$ cat config.mk
export PLATFORM = ihp-sg13g2
export DESIGN_NAME = matrix_operand_feeder
export DESIGN_NICKNAME = d
export VERILOG_FILES = /design/src/rtl/matrix_operand_feeder.sv
export SDC_FILE = /design/constraint.sdc
export NUM_CORES = 1
export LEC_CHECK = 0
export BUFFER_PORTS_ARGS = -buffer_cell sg13g2_buf_2
export CAP_MARGIN = 20
export CORE_ASPECT_RATIO = 1.1
export CORE_MARGIN = 20
export CORE_UTILIZATION = 60
export CTS_BUF_LIST = sg13g2_buf_8
export DETAILED_ROUTE_END_ITERATION = 16
export PLACE_DENSITY = 0.78
export SETUP_SLACK_MARGIN = 0.2
export SLEW_MARGIN = 25
export SYNTH_ARGS = -nofsm -noshare
export SYNTH_HDL_FRONTEND = slang
export SYNTH_SLANG_ARGS = --single-unit
$ cat constraint.sdc
create_clock -name clk -period 2.6 [get_ports clk]
set_clock_uncertainty 0.15 [all_clocks]
set_input_delay 0.52 -clock clk [delete_from_list [all_inputs] [get_ports clk]]
set_output_delay 0.52 -clock clk [all_outputs]
set_load 0.05 [all_outputs]
$ cat src/rtl/matrix_operand_feeder.sv
// matrix_operand_feeder: two host-loaded operand banks (A, B) streamed to
// matrix_mul one signed element per clock in response to ren/raddr.
// Optional build macro FEEDER_TRANSPOSE_B_EN makes bank B stream transposed
// (column-major); when undefined both banks stream row-major.
module matrix_operand_feeder #(
  parameter int MAX_SIZE = 6,
  parameter int DW       = 16
) (
  input  logic                 clk,
  input  logic                 rstn,
  input  logic [3:0]           sizes,
  input  logic                 host_we,
  input  logic                 host_sel,
  input  logic [5:0]           host_addr,
  input  logic signed [DW-1:0] host_wdata,
  input  logic                 ren,
  input  logic                 raddr,
  output logic signed [DW-1:0] rdata,
  output logic                 rvalid,
  output logic                 burst_done,
  output logic [8:0]           elem_cnt,
  output logic                 err
);

  localparam int unsigned DEPTH = MAX_SIZE * MAX_SIZE;

  localparam logic [1:0] IDLE   = 2'd0;
  localparam logic [1:0] STREAM = 2'd1;
  localparam logic [1:0] DONE   = 2'd2;
  localparam logic [1:0] HOLD   = 2'd3;

  logic [1:0] state;
  logic       bank_sel;
  logic [3:0] n_lat;
  logic [5:0] idx;

  logic signed [DW-1:0] bank_a [DEPTH];
  logic signed [DW-1:0] bank_b [DEPTH];

  logic       size_ok, start_req, start, size_err;
  logic       wr_in_range, wr_conflict, wr_ok, wr_err;
  logic [7:0] nn;
  logic       last;
  logic [5:0] idx_nx, stream_addr, rd_addr;
  logic       rd_sel;
  logic signed [DW-1:0] rd_word;

`ifdef FEEDER_TRANSPOSE_B_EN
  logic [3:0] row, col, row_nx, col_nx;
`endif

  // Request decode, host-write checks and next-element read address
  always_comb begin
    size_ok     = (sizes != 4'd0) && (int'(sizes) <= MAX_SIZE);
    // DONE evaluates a new request directly so an A->B switch costs one gap cycle
    start_req   = ren && ((state == IDLE) ||
                          (((state == HOLD) || (state == DONE)) && (raddr != bank_sel)));
    start       = start_req && size_ok;
    size_err    = start_req && !size_ok;

    wr_in_range = 32'(host_addr) < DEPTH;
    wr_conflict = host_we && wr_in_range && (state == STREAM) && (host_sel == bank_sel);
    wr_ok       = host_we && wr_in_range && !wr_conflict;
    wr_err      = host_we && (!wr_in_range || wr_conflict);

    nn     = {4'b0, n_lat} * {4'b0, n_lat};
    last   = ({2'b0, idx} == (nn - 8'd1));
    idx_nx = idx + 6'd1;

`ifdef FEEDER_TRANSPOSE_B_EN
    if (col == n_lat - 4'd1) begin
      col_nx = 4'd0;
      row_nx = row + 4'd1;
    end else begin
      col_nx = col + 4'd1;
      row_nx = row;
    end
    stream_addr = bank_sel ? ({2'b0, col_nx} * {2'b0, n_lat} + {2'b0, row_nx}) : idx_nx;
`else
    stream_addr = idx_nx;
`endif

    rd_sel  = start ? raddr : bank_sel;
    rd_addr = start ? 6'd0 : stream_addr;
    rd_word = rd_sel ? bank_b[rd_addr] : bank_a[rd_addr];
  end

  // Burst sequencing and registered stream outputs
  always_ff @(posedge clk) begin
    if (!rstn) begin
      state      <= IDLE;
      bank_sel   <= 1'b0;
      n_lat      <= '0;
      idx        <= '0;
      rdata      <= '0;
      rvalid     <= 1'b0;
      burst_done <= 1'b0;
      elem_cnt   <= '0;
      err        <= 1'b0;
`ifdef FEEDER_TRANSPOSE_B_EN
      row        <= '0;
      col        <= '0;
`endif
    end else begin
      err        <= size_err | wr_err;
      burst_done <= 1'b0;
      if (state == STREAM) begin
        // A fully issued burst completes even if ren drops on the final edge
        if (last) begin
          state      <= DONE;
          burst_done <= 1'b1;
          rvalid     <= 1'b0;
          rdata      <= '0;
        end else if (!ren) begin
          state  <= IDLE;
          rvalid <= 1'b0;
          rdata  <= '0;
        end else begin
          idx      <= idx_nx;
          rdata    <= rd_word;
          elem_cnt <= {3'b0, idx} + 9'd2;
`ifdef FEEDER_TRANSPOSE_B_EN
          row      <= row_nx;
          col      <= col_nx;
`endif
        end
      end else if (start) begin
        state    <= STREAM;
        bank_sel <= raddr;
        n_lat    <= sizes;
        idx      <= '0;
        rdata    <= rd_word;
        rvalid   <= 1'b1;
        elem_cnt <= 9'd1;
`ifdef FEEDER_TRANSPOSE_B_EN
        row      <= '0;
        col      <= '0;
`endif
      end else begin
        rvalid <= 1'b0;
        rdata  <= '0;
        state  <= ((state == IDLE) || !ren) ? IDLE : HOLD;
      end
    end
  end

  // Host writes into the operand banks (contents survive reset)
  always_ff @(posedge clk) begin
    if (wr_ok) begin
      if (host_sel) bank_b[host_addr] <= host_wdata;
      else          bank_a[host_addr] <= host_wdata;
    end
  end

endmodule

==> results of run 1 <==
## synth_stat cells
cell type     n
nand2_2       6
nor4_1       45
a21oi_1     184
nand2b_1    112
buf_4       199
nand2_1     296
nor3_2        2
or2_1        38
buf_8        62
buf_1       183
xor2_1        1
nand3b_1     32
tiehi         1
o21ai_1     374
a22oi_1      84
nor2_2       14
nand4_1      56
a21oi_2       1
xnor2_1      13
buf_2       142
and2_1       43
inv_1        95
tielo         1
and3_1       11
nor2b_1      22
buf_16        4
mux2_1     1296
nor2_1      190
and4_1        8
nor3_1      112
inv_2         1
nor2b_2       1
dfrbpq_1   1191
nand3_1     118
a21o_1       36
mux4_1       13
or4_1        11
or3_1        12
a221oi_1    105
## kinds of logic after synthesis
group                     Yosys count  share of synthesized area
xor gates and xnor gates           14                    0.00188
muxes                            1309                      0.222
buffers and inverters             686                     0.0710
AOI/OAI and AO/OA                 784                     0.0737
DFF                              1191                      0.540
other                               2                   0.000134
and+or+nand+nor                  1129                     0.0916
## stage by stage
step | total power [uW] | setup TNS (ns) | cells | worst slack [ns]
after floorplan | 28200 | 0 | 6306 | 0.447
after global placement | 29300 | -5.30 | 6909 | -0.449
after detailed placement | 29400 | -11.04 | 6910 | -0.616
after CTS | 39800 | 0 | 7142 | 0.178
after global routing | 40800 | 0 | 7183 | 0.0603
final | 40200 | 0 | 7183 | 0.0956
## final cells by class
type	count	area [um^2]	share of cell area
diodes	1	5.44	0.0000423
multi-input cells	3236	42400	0.329
tie cells	1193	8660	0.0673
clock buffers	209	4930	0.0383
inverters	96	526	0.00409
repair buffers	1254	13700	0.107
clock inverters	3	27.2	0.000212
flip-flops and latches	1191	58400	0.454
## cell usage in the layout, fill, tap and decap left out, drive strengths merged, types with 43 or more instances in the layout
master and n:
nor4 45, a22oi 84, buf 1462, nand2 302, mux2 1296, nor3 114, a221oi 105, inv 99
dfrbpq 1191, and2 43, nand4 56, a21oi 185, nand2b 112, o21ai 374, tiehi 1191, nand3 118
nor2 204
## worst max path at each step
stage	slack, ns	startpoint	to
after CTS	0.18	idx[0]	rdata[5]
after floorplan	0.45	sizes[0]	rdata[0]
after global routing	0.06	idx[0]	rdata[5]
final	0.1	idx[0]	rdata[15]
after detailed placement	-0.62	sizes[2]	rdata[13]
after global placement	-0.45	sizes[2]	rdata[5]
## what timing repair did
item                       in CTS  in global routing
hold buffers                    0                  1
hold endpoints to repair        0                  1
setup buffers                  20                 39
pin swaps                      26                 54
setup endpoints to repair      16                 16
resized for setup              59                107
## registers in the layout, summed over array words and instances (netlist names)
name / count
burst_done: 1
idx: 6
bank_sel: 1
bank_b: 576
elem_cnt: 7
rdata: 16
rvalid: 1
bank_a: 576
err: 1
n_lat: 4
state: 2
## worst min-delay path: stages
cell and delay (ns):
buf_2 0.08, nand2_1 0.05, a21oi_1 0.05
## metal layers
layer   GRT usage  wire length, um  part of all wire  vias to the layer above
Metal3      0.291           136000              0.43                     3555
Metal2      0.406           133000              0.43                    23000
Metal4     0.0395            39100              0.13                      369
Metal5    0.00565             4870             0.016                        -
Metal1          -                -                 -                    22000
## power by group through the flow
stage | combinational, uW | sequential (uW) | clock, uW
2_1_floorplan | 1640 | 26500 | 0
6_report | 2910 | 26400 | 10800
5_1_grt | 3060 | 26500 | 11300
3_3_place_gp | 2630 | 26700 | 0
3_5_place_dp | 2670 | 26700 | 0
4_1_cts | 2710 | 26400 | 10600
==> results.yml, run 1 <==
outcome:
  status: "complete, but fails checks"
  violations: "fanout limit"
critical_path:
  ff2ff_path_depth: 14
  path_max_fanout: 8
  cp.required_ns: 2.79
  slowest_stage: "nand4_1"
  rr_endpoint: "rdata[15]"
  path_buf_inv: 5
  r2r_slack_ns: 0.1
  cp_top_family: "simple AND/OR/NAND/NOR gates"
  crit_path_end_kind: "flip-flop"
  cpPeakStageDelay_ns: 0.28
  rr_startpoint: "idx[0]"
  cp.depth: 14
  crit_type: "flip-flop to flip-flop"
  cp_cell_sequence: "and2_2 -> xnor2_1 -> buf_4 -> buf_8 -> buf_4 -> buf_1 -> mux2_1 -> nor4_1 -> a21oi_1 -> nand4_1 -> o21ai_1 -> buf_2 -> nand4_1 -> o21ai_1"
  cp.arrival_ns: 2.70
  start_kind: "flip-flop"
floorplan:
  initial_utilization: 0.605
  num_io_pins: 60
  die_h_um: 485
  core_area_mm2: 0.179
  rows: 117
  num_tap_cells: 0
  fp.dieW_um: 445
  dieArea_mm2: 0.216
pwr:
  p_leak_uw: 4.03
  power_density_mw_per_mm2: 312
  clock_power_share: 0.269
  switchingPower_uw: 6990
  power_frac_seq: 0.658
  swShare: 0.174
  combPwrFrac: 0.072
  p_int_uw: 33200
  vdd_drop_max_mv: 8.84
finish:
  nFillCells: 7489
  nNetsFinal: 7203
  utilization: 0.719
  drive_above_1_share: 0.130
  syn_to_final_growth_pct: 18.9
  fin_area_mm2: 0.129
routing:
  wl_per_cell_um: 43.5
  drc: 0
  detail_route.first_pass.iterations: 5
  routed_wl_mm: 313
  vias_per_cell: 6.81
  drt_iter0_drc: 4984
  antenna_left: 0
  vias: 48900
global_routing:
  overflow: 0
  grt_pass1_vias: 47500
  grt_pass1_wl_mm: 429
  grt_max_degree: 17
  antenna_found_initial: 3
  gr-usage-all-layers: 0.182
yosys:
  seq_area_frac_synth: 0.540
  synth_cells: 5115
  netlist_top_cells_area: "dfrbpq_1 (54%), mux2_1 (22%), o21ai_1 (3.1%), buf_4 (2.7%), nand2_1 (2.0%)"
  avgSynthCellArea_um2: 21.1
  netlist_area_mm2: 0.108
  synth_top_area_share: 0.540
  synth_cell_types: 39
  yosys.area.top_type: "dfrbpq_1"
  yosys_warnings: 1
  ys_ff_latch: 1191
clock_tree:
  cts-root-buf: "buf_8"
  clk_latency_ns: 0.47
  htreeDepth: 5
  cts_tree: "done"
  clkSinkCount: 1191
  cts_buffers: 199
  clkTransAtPathRegs_ns: 0.04
  cts.path.max_buffers: 4
timing:
  drv_fanout: 1
  grt_setup_unrepaired: "true"
  relSlewSlack: 0.746
  max_freq_mhz: 399
  period_share: 0.963
  worst_pin_slew_ns: 0.636
  hold_violations: 0
  maxSlewViolCount: 0
  period_minus_slack_ns: 2.50
  whs_ns: 0.119
  setup_viol: 0
placement:
  hpwlAfterDp_mm: 249
  port_buffers: 57
  place.gp.congestion: 0.653
  place_area_mm2: 0.122
hold_path:
  hold_end: "n_lat[0]"
  min-delay-start: "sizes[0]"
  whs_path_depth: 3
  hp-class: "input port to flip-flop"
job:
  cap_violations: 0
No activity file was read; power rests on OpenSTA's default activity.
==> run 2: changes to the inputs <==
--- a/config.mk
+++ b/config.mk
@@ -13,6 +13,7 @@
 export CTS_BUF_LIST = sg13g2_buf_8
 export DETAILED_ROUTE_END_ITERATION = 16
 export PLACE_DENSITY = 0.78
+export RECOVER_POWER = 50
 export SETUP_SLACK_MARGIN = 0.2
 export SLEW_MARGIN = 25
 export SYNTH_ARGS = -nofsm -noshare
==> results.yml, run 2 (synthesis gave the netlist of run 1 again) <==
outcome:
  status: "complete, but fails checks"
  violations: "fanout limit"
global_routing:
  grt_pass1_vias: 47500
  grt_pass1_wl_mm: 429
  grt_max_degree: 17
  gr-usage-all-layers: 0.182
  overflow: 0
  antenna_found_initial: 3
critical_path:
  path_max_fanout: 8
  crit_path_end_kind: "flip-flop"
  cp.arrival_ns: 2.78
  start_kind: "input port"
  crit_type: "input port to flip-flop"
  cp.required_ns: 2.80
floorplan:
  fp.dieW_um: 445
  num_io_pins: 60
  dieArea_mm2: 0.216
  num_tap_cells: 0
  rows: 117
  initial_utilization: 0.605
  die_h_um: 485
  core_area_mm2: 0.179
finish:
  nFillCells: 7593
  fin_area_mm2: 0.128
  multi_input_area_mm2: 0.0424
  syn_to_final_growth_pct: 18.2
  reg_top3: "bank_a (576), bank_b (576), rdata (16)"
  drive_above_1_share: 0.113
  register_area_mm2: 0.0584
  layout_common_cells: "mux2_1 (1294), tiehi (1191), dfrbpq_1 (1186)"
  nNetsFinal: 7203
  final_common_cell: "mux2_1"
  fin_cells: 7183
  utilization: 0.715
placement:
  place_ws_ns: -0.616
  place.gp.congestion: 0.653
  place_area_mm2: 0.122
  dpl.cell_count: 6910
  hpwlAfterDp_mm: 249
  port_buffers: 57
routing:
  antenna_left: 0
  vias: 48900
  wl_per_cell_um: 43.5
  routed_wl_mm: 313
  dr_wl_metal4_mm: 39.9
  drc: 0
  vias_per_cell: 6.81
  detail_route.first_pass.iterations: 9
  dr_wl_metal3_mm: 136
  wl_metal2_mm: 132
  drt_iter0_drc: 5080
hold_path:
  hp-class: "input port to flip-flop"
clock_tree:
  clkSinkCount: 1191
  cts.path.max_buffers: 4
  htreeDepth: 5
  cts_buffers: 199
  clk_latency_ns: 0.47
  clkTransAtPathRegs_ns: 0.03
  cts-root-buf: "buf_8"
  cts_tree: "done"
pwr:
  p_leak_uw: 4.05
  clock_power_share: 0.269
  p_int_uw: 33200
  power_frac_seq: 0.658
  swShare: 0.174
  p_total_uw: 40200
  switchingPower_uw: 6990
  vdd_drop_max_mv: 8.74
  combPwrFrac: 0.072
  power_density_mw_per_mm2: 314
timing:
  worst_pin_slew_ns: 0.632
  setup_viol: 0
  period_share: 0.991
  worst_slack_ns: 0.0221
  max_freq_mhz: 388
  hold_violations: 0
  grt_setup_unrepaired: "true"
  maxSlewViolCount: 0
  period_minus_slack_ns: 2.58
  drv_fanout: 1
  relSlewSlack: 0.748
job:
  cap_violations: 0
## run 2: final timing paths
check                                  start            end  slack (ns)  cells after the start
worst min register to register   elem_cnt[3]    elem_cnt[3]        0.15                      2
worst max register to register        idx[1]      rdata[15]        0.08                     13
worst min-delay path                sizes[0]       n_lat[0]        0.11                      3
worst max-delay path            host_addr[4]  bank_b[4][15]        0.02                     11
## run 2: what timing repair did
action                                  CTS  global route
gates resized for setup                  59           107
gates cloned                              0             0
endpoints found under the hold margin     0             1
pin swaps                                26            54
endpoints found under the setup margin   16            16
hold buffers                              0             1
setup buffers                            20            39
## run 2: worst max-delay path, stage by stage
cell	delay, ns
buf_2	0.11
nor2_1	0.15
nand2_1	0.14
a22oi_1	0.17
nand3_1	0.34
nor4_1	0.18
buf_1	0.38
nand2_1	0.15
buf_1	0.12
buf_1	0.28
mux2_1	0.21
## run 2: metal layers
metal   GRT usage  vias up  share of wire
Metal2      0.406    23100           0.42
Metal4     0.0395      308           0.13
Metal5    0.00565        -          0.014
Metal1          -    22000              -
Metal3      0.291     3556           0.44
## run 2: through the flow
stage,setup TNS (ns),hold WS (ns)
detailed placement,-11.04,0.145
finish,0,0.113
CTS,0,0.0167
global route,0,0.0353
floorplan,0,0.147
global placement,-5.30,0.140
## run 2: layout make-up
class | count | area share
flip-flops and latches | 1191 | 0.457
multi-input cells | 3236 | 0.331
repair buffers | 1254 | 0.101
tie cells | 1193 | 0.0677
clock buffers | 209 | 0.0386
inverters | 96 | 0.00412
clock inverters | 3 | 0.000213
diodes | 1 | 0.0000426
## run 2: power groups by stage
stage | combinational (uW) | clock, uW | sequential (uW)
after CTS | 2710 | 10600 | 26400
final | 2900 | 10800 | 26400
after global placement | 2630 | 0 | 26700
after detailed placement | 2670 | 0 | 26700
after global routing | 3050 | 11300 | 26500
after floorplan | 1640 | 0 | 26500
==> run 3: changes to the inputs <==
--- a/config.mk
+++ b/config.mk
@@ -10,7 +10,6 @@
 export CORE_ASPECT_RATIO = 1.1
 export CORE_MARGIN = 20
 export CORE_UTILIZATION = 60
-export CTS_BUF_LIST = sg13g2_buf_8
 export DETAILED_ROUTE_END_ITERATION = 16
 export PLACE_DENSITY = 0.78
 export RECOVER_POWER = 50
==> results.yml, run 3 (synthesis gave the netlist of run 1 again) <==
outcome:
  status: "complete, but fails checks"
  violations: "fanout limit, setup timing"
critical_path:
  start_kind: "input port"
  crit_path_end_kind: "flip-flop"
  path_max_fanout: 8
  rr_startpoint: "idx[1]"
  endpoint: "bank_a[12][6]"
  cp.arrival_ns: 2.81
  crit_type: "input port to flip-flop"
  cp_cell_sequence: "buf_2 -> nor2_1 -> nand2_1 -> a22oi_1 -> nand3b_1 -> buf_1 -> nor3_1 -> buf_1 -> nand2_1 -> buf_1 -> buf_1 -> mux2_1"
  cp-startpoint: "host_addr[4]"
  cp_top_family: "buffers and inverters"
  cp.required_ns: 2.75
  cpPeakStageDelay_ns: 0.30
  rr_endpoint: "rdata[15]"
  slowest_stage: "buf_1"
  path_buf_inv: 5
  worst_path_most_repeated_cell: "buf_1"
  r2r_slack_ns: 0.04
  cp.depth: 12
  ff2ff_path_depth: 12
routing:
  vias_per_cell: 6.91
  wl_per_cell_um: 44.5
  wl_metal2_mm: 136
  vias: 49800
  drc: 0
  dr_wl_metal4_mm: 42.1
  drt_iter0_drc: 5492
  routed_wl_mm: 320
  antenna_left: 0
  dr_wl_metal3_mm: 138
  detail_route.first_pass.iterations: 5
floorplan:
  core_area_mm2: 0.179
  num_tap_cells: 0
  fp.dieW_um: 445
  dieArea_mm2: 0.216
  initial_utilization: 0.605
  num_io_pins: 60
  die_h_um: 485
  rows: 117
global_routing:
  antenna_found_initial: 2
  grt_max_degree: 17
  grt_pass1_vias: 47900
  grt_pass1_wl_mm: 438
  gr-usage-all-layers: 0.186
  overflow: 0
timing:
  relSlewSlack: 0.747
  drv_fanout: 1
  worst_slack_ns: -0.0598
  worst_pin_slew_ns: 0.634
  max_freq_mhz: 376
  hold_violations: 0
  maxSlewViolCount: 0
  grt_setup_unrepaired: "true"
  setup_viol: 8
  period_share: 1.02
  period_minus_slack_ns: 2.66
finish:
  nFillCells: 6920
  fin_cells: 7199
  syn_to_final_growth_pct: 22.8
  layout_common_cells: "mux2_1 (1293), tiehi (1191), dfrbpq_1 (1186)"
  drive_above_1_share: 0.115
  final_common_cell: "mux2_1"
  utilization: 0.743
  register_area_mm2: 0.0584
  nNetsFinal: 7220
  reg_top3: "bank_a (576), bank_b (576), rdata (16)"
  multi_input_area_mm2: 0.0424
placement:
  port_buffers: 57
  place.gp.congestion: 0.653
  hpwlAfterDp_mm: 249
  dpl.cell_count: 6910
  place_ws_ns: -0.616
clock_tree:
  clkSinkCount: 1191
  clk_latency_ns: 0.42
  cts-root-buf: "buf_16"
  clkTransAtPathRegs_ns: 0.03
  cts_buffers: 198
  htreeDepth: 5
  cts_tree: "done"
  cts.path.max_buffers: 4
pwr:
  p_leak_uw: 3.95
  vdd_drop_max_mv: 6.40
  power_density_mw_per_mm2: 354
hold_path:
  hp-class: "input port to flip-flop"
job:
  cap_violations: 0
run 3: layout make-up:
cell class,count,area share
Timing Repair Buffer,1272,0.101
Sequential cell,1191,0.439
Antenna cell,1,0.0000410
Clock inverter,1,0.0000410
Clock buffer,209,0.0714
Tie cell,1193,0.0652
Multi-Input combinational cell,3236,0.319
Inverter,96,0.00396
run 3: power by group:
group | internal [uW] | switching (uW)
logic | 1190 | 1760
registers | 26100 | 395
clock network | 11700 | 5910
total | 39000 | 8060
run 3: how the worst min path moves through the flow:
| stage | startpoint | end | cells past startpoint |
|---|---|---|---|
| detailed placement | elem_cnt[6] | elem_cnt[6] | 2 |
| floorplan | bank_b[1][2] | bank_b[1][2] | 1 |
| CTS | rstn | n_lat[3] | 2 |
| global route | rstn | n_lat[3] | 2 |
| finish | rstn | n_lat[3] | 2 |
| global placement | elem_cnt[5] | elem_cnt[5] | 2 |
run 3: per-stage QoR:
step / total power (uW) / cell area (um^2) / TNS [ns] / hold slack, ns
global route: 47700 / 133000 / 0 / 0.0383
CTS: 46600 / 132000 / 0 / 0.0404
detailed placement: 29400 / 122000 / -11.04 / 0.145
floorplan: 28200 / 117000 / 0 / 0.147
finish: 47100 / 133000 / -0.393 / 0.146
global placement: 29300 / 122000 / -5.30 / 0.140
run 3: layer usage:
layer,share of wire,track usage,vias up
Metal3,0.43,0.294,3750
Metal1,-,-,22000
Metal2,0.43,0.416,23700
Metal4,0.13,0.0436,346
Metal5,0.013,0.00541,-
run 3: repair_timing:
item                                    CTS  global route
hold buffers                              0             0
resized for setup                        66           140
endpoints found under the setup margin   16            79
setup buffers                            21            57
pin swaps                                27            77
